<file path="src/rtl/pc_sequencer.sv">
// rtl/pc_sequencer.sv - word-addressed program counter with boot/run/halt sequencing
// and an optional single branch delay slot.
module pc_sequencer #(
  parameter logic [29:0] RESET_VECTOR = 30'h0000_0000,
  parameter int          DELAY_SLOT   = 1
) (
  input  logic        clk,
  input  logic        reset,
  input  logic        stall,
  input  logic        halt,
  input  logic        branch_taken,
  input  logic [29:0] branch_offset,
  input  logic        jump,
  input  logic [25:0] jump_target,
  input  logic        jump_reg,
  input  logic [31:0] reg_target,
  output logic [29:0] pc,
  output logic [31:0] pc_byte,
  output logic [29:0] pc_plus1,
  output logic        fetch_valid,
  output logic        redirect_pending,
  output logic        misaligned,
  output logic [1:0]  state
);

  localparam logic [1:0] ST_BOOT = 2'b00;
  localparam logic [1:0] ST_RUN  = 2'b01;
  localparam logic [1:0] ST_HALT = 2'b10;

  logic [1:0]  state_q, state_d;
  logic [29:0] pc_q, pc_d;
  logic [29:0] tgt_q, tgt_d;
  logic        pend_q, pend_d;
  logic        mis_q, mis_d;

  logic        redirect;
  logic [29:0] target;

  assign pc_plus1 = pc_q + 30'd1;

  // Only the highest-priority redirect contributes a target.
  always_comb begin
    redirect = jump_reg | jump | branch_taken;
    if (jump_reg) begin
      target = reg_target[31:2];
    end else if (jump) begin
      target = {pc_plus1[29:26], jump_target};
    end else begin
      target = pc_plus1 + branch_offset;
    end
  end

  always_comb begin
    state_d = state_q;
    pc_d    = pc_q;
    tgt_d   = tgt_q;
    pend_d  = pend_q;
    mis_d   = mis_q;
    case (state_q)
      ST_BOOT: state_d = ST_RUN;
      ST_RUN: begin
        if (halt) begin
          state_d = ST_HALT;
          pend_d  = 1'b0;
          tgt_d   = 30'd0;
        end else if (!stall) begin
          if (pend_q) begin
            // Delay slot has issued; any redirect presented now is dropped.
            pc_d   = tgt_q;
            pend_d = 1'b0;
          end else if (redirect) begin
            if (jump_reg && (reg_target[1:0] != 2'b00)) begin
              mis_d = 1'b1;
            end
            if (DELAY_SLOT != 0) begin
              pc_d   = pc_plus1;
              pend_d = 1'b1;
              tgt_d  = target;
            end else begin
              pc_d = target;
            end
          end else begin
            pc_d = pc_plus1;
          end
        end
      end
      ST_HALT: state_d = ST_HALT;
      default: state_d = ST_HALT;
    endcase
  end

  always_ff @(posedge clk or posedge reset) begin
    if (reset) begin
      state_q <= ST_BOOT;
      pc_q    <= RESET_VECTOR;
      tgt_q   <= 30'd0;
      pend_q  <= 1'b0;
      mis_q   <= 1'b0;
    end else begin
      state_q <= state_d;
      pc_q    <= pc_d;
      tgt_q   <= tgt_d;
      pend_q  <= pend_d;
      mis_q   <= mis_d;
    end
  end

  assign pc               = pc_q;
  assign pc_byte          = {pc_q, 2'b00};
  assign fetch_valid      = (state_q == ST_RUN);
  assign redirect_pending = pend_q;
  assign misaligned       = mis_q;
  assign state            = state_q;

endmodule

</file>
<file path="config.mk">
export PLATFORM = asap7
export DESIGN_NAME = pc_sequencer
export DESIGN_NICKNAME = d
export VERILOG_FILES = /design/src/rtl/pc_sequencer.sv
export SDC_FILE = /design/constraint.sdc
export NUM_CORES = 1
export LEC_CHECK = 0
export ABC_AREA = 1
export ABC_CLOCK_PERIOD_IN_PS = 660
export BUFFER_PORTS_ARGS = -buffer_cell BUFx2_ASAP7_75t_R
export CORE_UTILIZATION = 51
export CORNER = TC
export CTS_CLUSTER_DIAMETER = 10
export DETAILED_ROUTE_END_ITERATION = 8
export PLACE_DENSITY = 0.76
export RECOVER_POWER = 50
export SYNTH_ARGS = -nofsm -noshare
export SYNTH_HDL_FRONTEND = slang
export SYNTH_SLANG_ARGS = --single-unit
export TNS_END_PERCENT = 100
</file>
<file path="constraint.sdc">
# times in ps, capacitances in fF
create_clock -name clk -period 660 [get_ports clk]
set_input_delay 132 -clock clk [delete_from_list [all_inputs] [get_ports clk]]
set_output_delay 132 -clock clk [all_outputs]
set_load 1 [all_outputs]
</file>
==> flow_metrics.tcl, run 1 <==
set metrics [dict create \
    nets 1264 \
    swShare 0.481 \
    p_switching_w 0.000368 \
    core_area_um2 213 \
    syn_inst 962 \
    insertedDiodeCount 0 \
    powerDensity_nw_per_um2 6000 \
    m4_length_um 392 \
    fp.dieH_um 16.7 \
    drive_above_1_share 0.334 \
    p_leak_nw 90.8 \
    place_area_um2 126 \
    ant_nets 0 \
    cts_htree_levels 3 \
    worstHoldPathType "reg2reg" \
    die_w_um 16.7 \
    dp_hpwl_um 2290 \
    die_area_um2 279 \
    setup_violations 0 \
    crit_required_ps 528 \
    synth_common_cells "144 x INVx1, 116 x NAND2x1, 86 x NOR2x1, 86 x OAI21x1, 81 x AO21x1" \
    nFillCells 1267 \
    wl_m3_um 1260 \
    critPathCaptureType "primary output" \
    grt_pass1_wl_um 4320 \
    vias 9045 \
    cts_tree "built" \
    grt-ovfl-total 0 \
    total_power_w 0.000764 \
    postCtsHoldBufs 0 \
    cts.sinks 64 \
    rsz0062_at_grt "false" \
    final-hold-violation-count 0 \
    drcViolationCount 0 \
    instances_no_fill 1280 \
    clk_latency_ps 65 \
    worst_slew_pin_slew_ps 299 \
    grt_max_degree 65 \
    cts_buffers 9 \
    synthArstFlopShare 1.00 \
    cts_setup_buffers 0 \
    slowest_delay_ps 96 \
    ys_warn_count 1 \
    start_util 0.517 \
    p_int_w 0.000396 \
    setup-tns-final_ps 0 \
    multi_input_area_um2 74.1 \
    synthTopCellsByArea "DFFASRHQNx1 22%, NAND2x1 9.2%, OAI21x1 9.1%" \
    cts-root-buf "BUFx4" \
    wire_per_inst_um 2.20 \
    slew_headroom 0.0665 \
    cts_resized 0 \
    synth_top_cell_area_share 0.220 \
    critPathLaunchType "register" \
    finClkSkew_ps 4.37 \
    wl_m2_um 1060 \
    min_period_ps 569 \
    syn-mean-instance-area_um2 0.115 \
    crit_fanout 8 \
    run_status "finished, final reports clean" \
    period_share 0.863 \
    drt_iter0_markers 215 \
    portBuffers 189 \
    cp_cell_sequence "NOR2x2 > NAND2x2 > NOR2x2 > NAND2x2 > NOR2x2 > AND2x2 > INVx1 > AND2x4 > BUFx2" \
    crit_slowest_cell "DFFASRHQNx1" \
    grt_pass1_vias 8329 \
    gp_congestion 0.608 \
    max_freq_mhz 1760 \
    ys_ff_latch 64 \
    clockBufferDepth 2 \
    critPathKind "reg2out" \
    synthFlopType "DFFASRHQNx1" \
    synthToLayoutAreaGrowth_pct 15.4 \
    yosysSeqAreaShare 0.220 \
    cap_violations 0 \
    clkTransAtPathRegs_ps 23 \
    dr.pass1.iters 4 \
    power_frac_comb 0.648 \
    p_clk_frac 0.119 \
    arrival_ps 437 \
    routed_wirelength_um 2810 \
    maxSlewViolCount 0 \
    avgViaCountPerCell 7.07 \
    netlist_area_um2 110 \
    io_pins 192 \
    finalCoreUtilization 0.597 \
    pwr-share-seq 0.232 \
    cp_common_cell "NOR2x2" \
    dp_cells 1264 \
    final_cell_area_um2 127 \
    synth_area_leader_cell "DFFASRHQNx1" \
    yosysMostFrequentCell "INVx1" \
    register_area_um2 24.3 \
    ir_drop_uv 1780 \
    ys_types 43 \
    rows 54 \
    grtUsageTotal 0.121 \
]
-- final cells by class --
type | count | share of cell area
Sequential cell | 64 | 0.191
Multi-Input combinational cell | 678 | 0.582
Inverter | 153 | 0.0536
Clock buffer | 15 | 0.0135
Tie cell | 66 | 0.0227
Tap cell | 108 | 0.0247
Clock inverter | 1 | 0.000687
Timing Repair Buffer | 195 | 0.112
-- logic make-up (layout without fill, tap and decap cells) --
family | after synthesis | after routing | share of synthesized area
flops | 64 | 64 | 0.220
fa+ha+maj | 4 | 4 | 0.00608
compound gates | 309 | 309 | 0.306
xor+xnor | 48 | 48 | 0.0699
simple gates | 317 | 317 | 0.289
other cells | 2 | 66 | 0.000793
buf+inv | 218 | 364 | 0.108
-- routing by layer --
metal	global-route usage	share of wire	vias to the layer above
M7	0	0	-
M6	0	0	0
M5	0.0341	0.037	0
M4	0.0410	0.14	118
M3	0.222	0.45	693
M2	0.298	0.38	4826
M1	-	-	3408
-- state kept, by name, summed over array words and instances (netlist names) --
name / flops
misaligned: 1
tgt_q: 30
state: 2
pc: 30
redirect_pending: 1
-- stage by stage --
stage               worst slack (ps)  hold WS, ps
floorplan                        195         54.8
global placement                 141         57.2
detailed placement               136         57.0
CTS                             91.3         56.9
global route                    72.3         57.8
finish                          90.7         56.5
-- final timing paths --
path / start / end / slack, ps / cells after the start
setup / recovery: pc[0]$_DFFE_PP0P_ / pc_plus1[28] / 91 / 9
hold / removal: tgt_q[7]$_DFFE_PP0P_ / tgt_q[7]$_DFFE_PP0P_ / 56 / 1
setup reg to reg: pc[0]$_DFFE_PP0P_ / tgt_q[29]$_DFFE_PP0P_ / 128 / 17
hold reg to reg: tgt_q[7]$_DFFE_PP0P_ / tgt_q[7]$_DFFE_PP0P_ / 56 / 1
max in group asynchronous: reset / pc[21]$_DFFE_PP0P_ / 452 / 3
min in group asynchronous: reset / tgt_q[4]$_DFFE_PP0P_ / 148 / 3
-- worst max-delay path, delay by kind of cell (launching register included) --
kind                   cells  cell delay (ps)
buffers and inverters      2               48
flip-flops                 1               96
AND/OR/NAND/NOR            7              222
-- cells in the final DEF, fill, tap and decap left out, types with 4 or more instances in the layout --
| cell | Yosys | final |
|---|---|---|
| BUFx2 | 57 | 194 |
| BUFx3 | 2 | 4 |
| AND2x2 | 29 | 29 |
| AO21x1 | 81 | 81 |
| NAND2x1 | 116 | 116 |
| AO32x1 | 4 | 4 |
| AND3x1 | 9 | 9 |
| TIEHIx1 | 1 | 64 |
| NOR2x1 | 86 | 86 |
| OA21x2 | 34 | 34 |
| AOI21x1 | 68 | 68 |
| XOR2x2 | 41 | 41 |
| OA211x2 | 16 | 16 |
| INVx2 | 8 | 7 |
| NAND3x1 | 16 | 16 |
| OR3x1 | 6 | 6 |
| XNOR2x2 | 6 | 6 |
| INVx1 | 144 | 145 |
| OAI22x1 | 15 | 15 |
| OAI21x1 | 86 | 86 |
| NOR3x1 | 11 | 11 |
| OR2x2 | 11 | 11 |
| NAND2x2 | 12 | 12 |
| BUFx4 | 1 | 9 |
| DFFASRHQNx1 | 64 | 64 |
| NOR2x2 | 14 | 14 |
-- power groups by stage --
stage | sequential [W] | combinational (W) | clock [W]
2_1_floorplan | 0.000166 | 0.000414 | 0
3_3_place_gp | 0.000180 | 0.000492 | 0
3_5_place_dp | 0.000180 | 0.000494 | 0
4_1_cts | 0.000177 | 0.000496 | 0.0000907
5_1_grt | 0.000180 | 0.000519 | 0.0000952
6_report | 0.000178 | 0.000495 | 0.0000913
No activity file was read; power rests on OpenSTA's default activity.
==> run 2, diff against run 1 <==
--- a/config.mk
+++ b/config.mk
@@ -13,3 +13,5 @@
 export CTS_CLUSTER_DIAMETER = 10
+export CTS_CLUSTER_SIZE = 10
 export DETAILED_ROUTE_END_ITERATION = 8
+export GPL_TIMING_DRIVEN = 1
 export PLACE_DENSITY = 0.76
==> constraint.sdc (replaced) <==
# times in ps, capacitances in fF
create_clock -name clk -period 660 [get_ports clk]
set_input_delay 99 -clock clk [delete_from_list [all_inputs] [get_ports clk]]
set_output_delay 99 -clock clk [all_outputs]
set_load 1 [all_outputs]
==> flow_metrics.tcl, run 2 (same netlist as run 1, synthesis figures left out) <==
set metrics [dict create \
    crit_slowest_cell "DFFASRHQNx1" \
    ant_nets 0 \
    worst_slew_pin_slew_ps 304 \
    postCtsHoldBufs 0 \
    slew_headroom 0.0512 \
    dp_hpwl_um 2290 \
    critPathCaptureType "primary output" \
    use_m2 0.300 \
    r2r_start "pc[0]$_DFFE_PP0P_" \
    rsz0062_at_grt "false" \
    max_freq_mhz 1850 \
    grtUsageTotal 0.121 \
    busiest_layer "M2" \
    drt_iter0_markers 155 \
    ir_drop_uv 1630 \
    rows 54 \
    cap_violations 0 \
    hold_start "reg_target[7]" \
    critPathLaunchType "register" \
    insertedDiodeCount 0 \
    grt-ovfl-total 0 \
    routed_wirelength_um 2810 \
    portBuffers 189 \
    critPathLaunch "pc[0]$_DFFE_PP0P_" \
    cts_buffers 9 \
    grt_max_degree 65 \
    slowest_delay_ps 97 \
    arrival_ps 440 \
    vias 9061 \
    drive_above_1_share 0.333 \
    start_util 0.517 \
    dp_cells 1264 \
    critPathKind "reg2out" \
    final_cell_mix "191 x BUFx2, 145 x INVx1, 116 x NAND2x1" \
    wire_per_inst_um 2.20 \
    clk_latency_ps 64 \
    clockBufferDepth 2 \
    avgViaCountPerCell 7.08 \
    core_area_um2 213 \
    run_status "finished, final reports clean" \
    cts_htree_levels 3 \
    min_period_ps 539 \
    io_pins 192 \
    die_w_um 16.7 \
    maxSlewViolCount 0 \
    dr.pass1.iters 4 \
    cp_common_cell "NOR2x2" \
    cts.sinks 64 \
    grt_pass1_vias 8280 \
    synthToLayoutAreaGrowth_pct 15.4 \
    grt_util_m4 0.0390 \
    fp.dieH_um 16.7 \
    nFillCells 1246 \
    worstHoldPathType "in2reg" \
    finClkSkew_ps 4.29 \
    final_common_cell "BUFx2" \
    setup_violations 0 \
    crit_family "simple AND/OR/NAND/NOR gates" \
    setup-tns-final_ps 0 \
    cts_setup_buffers 0 \
    powerDensity_nw_per_um2 6010 \
    cts_resized 0 \
    grt_pass1_wl_um 4310 \
    die_area_um2 279 \
    cts-root-buf "BUFx4" \
    cp_cell_sequence "NOR2x2 > NAND2x2 > NOR2x2 > NAND2x2 > NOR2x2 > AND2x2 > INVx1 > AND2x4 > BUFx2" \
    crit_fanout 8 \
    final-hold-violation-count 0 \
    gp_congestion 0.613 \
    clkTransAtPathRegs_ps 22 \
    p_leak_nw 91.0 \
    cts_tree "built" \
    instances_no_fill 1279 \
    crit_required_ps 561 \
    grtUsagem3 0.226 \
    nets 1264 \
    period_share 0.817 \
    drcViolationCount 0 \
    crit_buf_inv 2 \
]
[run 2: cell count changes in the layout (fill, tap and decap cells not counted), sizes merged]
cell | before | now
BUF | 210 | 209
[run 2: path summary, 6_finish.rpt]
path                            slack, ps                    end  cells past startpoint
max in group asynchronous             483     pc[28]$_DFFE_PP0P_                      3
worst max register to register        129  tgt_q[23]$_DFFE_PP0P_                     17
worst max-delay path                  121           pc_plus1[28]                      9
min in group asynchronous             111   tgt_q[4]$_DFFE_PP0P_                      3
worst min register to register         57   tgt_q[4]$_DFFE_PP0P_                      1
worst min-delay path                   55   tgt_q[5]$_DFFE_PP0P_                      3
[run 2: per-stage QoR]
step / power [W] / instance area (µm²) / worst slack [ps] / hold slack [ps] / util
6_report: 0.000765 / 127 / 121 / 55.4 / 0.597
5_1_grt: 0.000795 / 127 / 104 / 51.0 / 0.597
3_3_place_gp: 0.000671 / 126 / 142 / 56.8 / 0.588
2_1_floorplan: 0.000581 / 113 / 195 / 54.8 / -
4_1_cts: 0.000766 / 127 / 123 / 54.0 / 0.597
3_5_place_dp: 0.000674 / 126 / 133 / 56.9 / 0.588
[run 2: layout make-up]
| cell class | instances | area (µm²) | share of cell area |
|---|---|---|---|
| Multi-Input combinational cell | 678 | 74.1 | 0.582 |
| Sequential cell | 64 | 24.3 | 0.191 |
| Clock buffer | 14 | 1.75 | 0.0137 |
| Clock inverter | 1 | 0.0875 | 0.000687 |
| Tap cell | 108 | 3.15 | 0.0247 |
| Inverter | 153 | 6.82 | 0.0536 |
| Tie cell | 66 | 2.89 | 0.0227 |
| Timing Repair Buffer | 195 | 14.3 | 0.112 |
[run 2: layer usage]
| metal | routed length, µm | vias to the layer above |
|---|---|---|
| M6 | 0 | 0 |
| M3 | 1260 | 640 |
| M4 | 353 | 109 |
| M2 | 1110 | 4905 |
| M5 | 87 | 0 |
| M1 | - | 3407 |
| M7 | 0 | - |
[run 2: power by group]
| group | internal [W] | switching, W |
|---|---|---|
| registers | 0.000137 | 0.0000410 |
| clock network | 0.0000493 | 0.0000435 |
| logic | 0.000212 | 0.000282 |
| total | 0.000398 | 0.000367 |
[run 2: worst reg2reg max path, stage by stage (launching register included)]
cell	delay [ps]
DFFASRHQNx1	97
NOR2x2	38
NAND2x2	35
NOR2x2	41
NAND2x1	40
NAND2x1	21
AOI21x1	21
NOR2x1	22
INVx1	24
NOR2x2	19
AOI21x1	18
OAI21x1	22
NAND2x1	23
AOI21x1	16
OR3x1	33
AOI21x1	17
OAI21x1	16
NAND2x1	12
==> run 3, diff against run 2 <==
- ABC_CLOCK_PERIOD_IN_PS: 660 -> 510
- clock period: 660 -> 510 ps (I/O delays scaled with it)
==> flow_metrics.tcl, run 3 (same netlist as run 1, synthesis figures left out) <==
set metrics [dict create \
    run_status "complete, but fails checks" \
    violations "capacitance limit, slew limit" \
    drt_iter0_markers 187 \
    p_leak_nw 92.4 \
    dp_hpwl_um 2290 \
    clockBufferDepth 2 \
    final-hold-violation-count 0 \
    worstHoldPathType "in2reg" \
    final_cell_area_um2 128 \
    synthToLayoutAreaGrowth_pct 16.4 \
    holdWs_ps 32.7 \
    die_area_um2 279 \
    finClkSkew_ps 4.50 \
    ant_nets 0 \
    period_share 0.973 \
    place_area_um2 127 \
    min_period_ps 496 \
    core_area_um2 213 \
    rows 54 \
    grtUsageTotal 0.123 \
    final_cell_mix "196 x BUFx2, 146 x INVx1, 116 x NAND2x1" \
    cap_violations 1 \
    drive_above_1_share 0.342 \
    critPathLaunch "pc[9]$_DFFE_PP0P_" \
    crit_fanout 5 \
    postCtsHoldBufs 0 \
    clkTransAtPathRegs_ps 23 \
    io_pins 192 \
    fp.dieH_um 16.7 \
    clk_latency_ps 64 \
    ir_drop_uv 1920 \
    gp_congestion 0.624 \
    crit_required_ps 553 \
    start_util 0.517 \
    hold_start "reg_target[2]" \
    die_w_um 16.7 \
    cts_htree_levels 3 \
    drcViolationCount 0 \
    nets 1279 \
    max_freq_mhz 2020 \
    critPathLaunchType "register" \
    avgViaCountPerCell 7.09 \
    holdPathStages 3 \
    setup_violations 0 \
    r2r_start "pc[9]$_DFFE_PP0P_" \
    rsz0062_at_grt "true" \
    wire_per_inst_um 2.20 \
    arrival_ps 539 \
    insertedDiodeCount 0 \
    critPathCaptureType "register" \
    final_common_cell "BUFx2" \
    r2r_cells 16 \
    m4_length_um 377 \
    grt_pass1_vias 8413 \
    powerDensity_nw_per_um2 7700 \
    cts-root-buf "BUFx4" \
    grt_pass1_wl_um 4350 \
    cts_buffers 9 \
    cts_tree "built" \
    dr.pass1.iters 4 \
    cts.sinks 64 \
    routed_wirelength_um 2850 \
    wl_m3_um 1280 \
    maxSlewViolCount 55 \
    total_power_w 0.000989 \
    critPathKind "reg2reg" \
    portBuffers 189 \
    grt-ovfl-total 0 \
    grt_max_degree 55 \
    vias 9177 \
    slew_headroom -0.589 \
    worst_slew_pin_slew_ps 508 \
    wl_m2_um 1100 \
]
==> run 3: cell count changes in the layout (fill, tap and decap cells not counted), sizes merged <==
cell,delta
BUF,+15
INV,+1
==> run 3: routing by layer <==
| metal | GRT usage | part of all wire | vias up |
|---|---|---|---|
| M1 | - | - | 3439 |
| M2 | 0.308 | 0.38 | 4930 |
| M3 | 0.225 | 0.45 | 692 |
| M4 | 0.0341 | 0.13 | 116 |
| M5 | 0.0354 | 0.035 | 0 |
| M6 | 0 | 0 | 0 |
| M7 | 0 | 0 | - |
==> run 3: stage by stage <==
stage	setup TNS (ps)	worst slack, ps	util	std cells
6_report	0	13.9	0.602	1295
5_1_grt	-0.206	-0.206	0.602	1295
4_1_cts	0	17.9	0.601	1292
3_5_place_dp	0	16.9	0.593	1276
3_3_place_gp	0	18.6	0.593	1276
2_1_floorplan	0	45.3	-	1026
==> run 3: what timing repair did <==
item / CTS / global route
gates resized for setup: 0 / 1
endpoints found under the setup margin: 0 / 4
setup buffers: 0 / 3
==> run 3: cell type report <==
class | count | area (µm²)
clock buffers | 14 | 1.41
clock inverters | 2 | 0.160
fillers | 1247 | 85.0
inverters | 153 | 6.81
multi-input cells | 678 | 74.2
flip-flops and latches | 64 | 24.3
well taps | 108 | 3.15
tie cells | 66 | 2.89
repair buffers | 210 | 15.6
==> run 3: critical path, cell delays in order, from the launching register on <==
cell and delay (ps):
DFFASRHQNx1 76, NOR2x1 30, NAND2x1 38, NOR3x1 49, NAND2x1 40, NOR2x1 25
OAI21x1 18, NAND2x1 28, AOI21x1 29, NAND2x1 23, INVx1 25, NAND2x2 16
NOR2x2 16, NOR3x1 17, OAI21x1 15, AOI21x1 14, OAI21x1 13
==> run 3: worst paths after layout <==
check	end	slack (ps)
worst max-delay path	tgt_q[29]$_DFFE_PP0P_	14
worst min-delay path	tgt_q[0]$_DFFE_PP0P_	33
max in group asynchronous	tgt_q[15]$_DFFE_PP0P_	192
worst max register to register	tgt_q[29]$_DFFE_PP0P_	14
min in group asynchronous	tgt_q[4]$_DFFE_PP0P_	148
worst min register to register	pc[29]$_DFFE_PP0P_	56
==> run 3: power breakdown <==
part / internal [W] / total, W / switching [W] / leakage, nW
logic: 0.000284 / 0.000666 / 0.000383 / 80.1
clock network: 0.0000491 / 0.000105 / 0.0000562 / 1.83
registers: 0.000177 / 0.000217 / 0.0000400 / 10.5
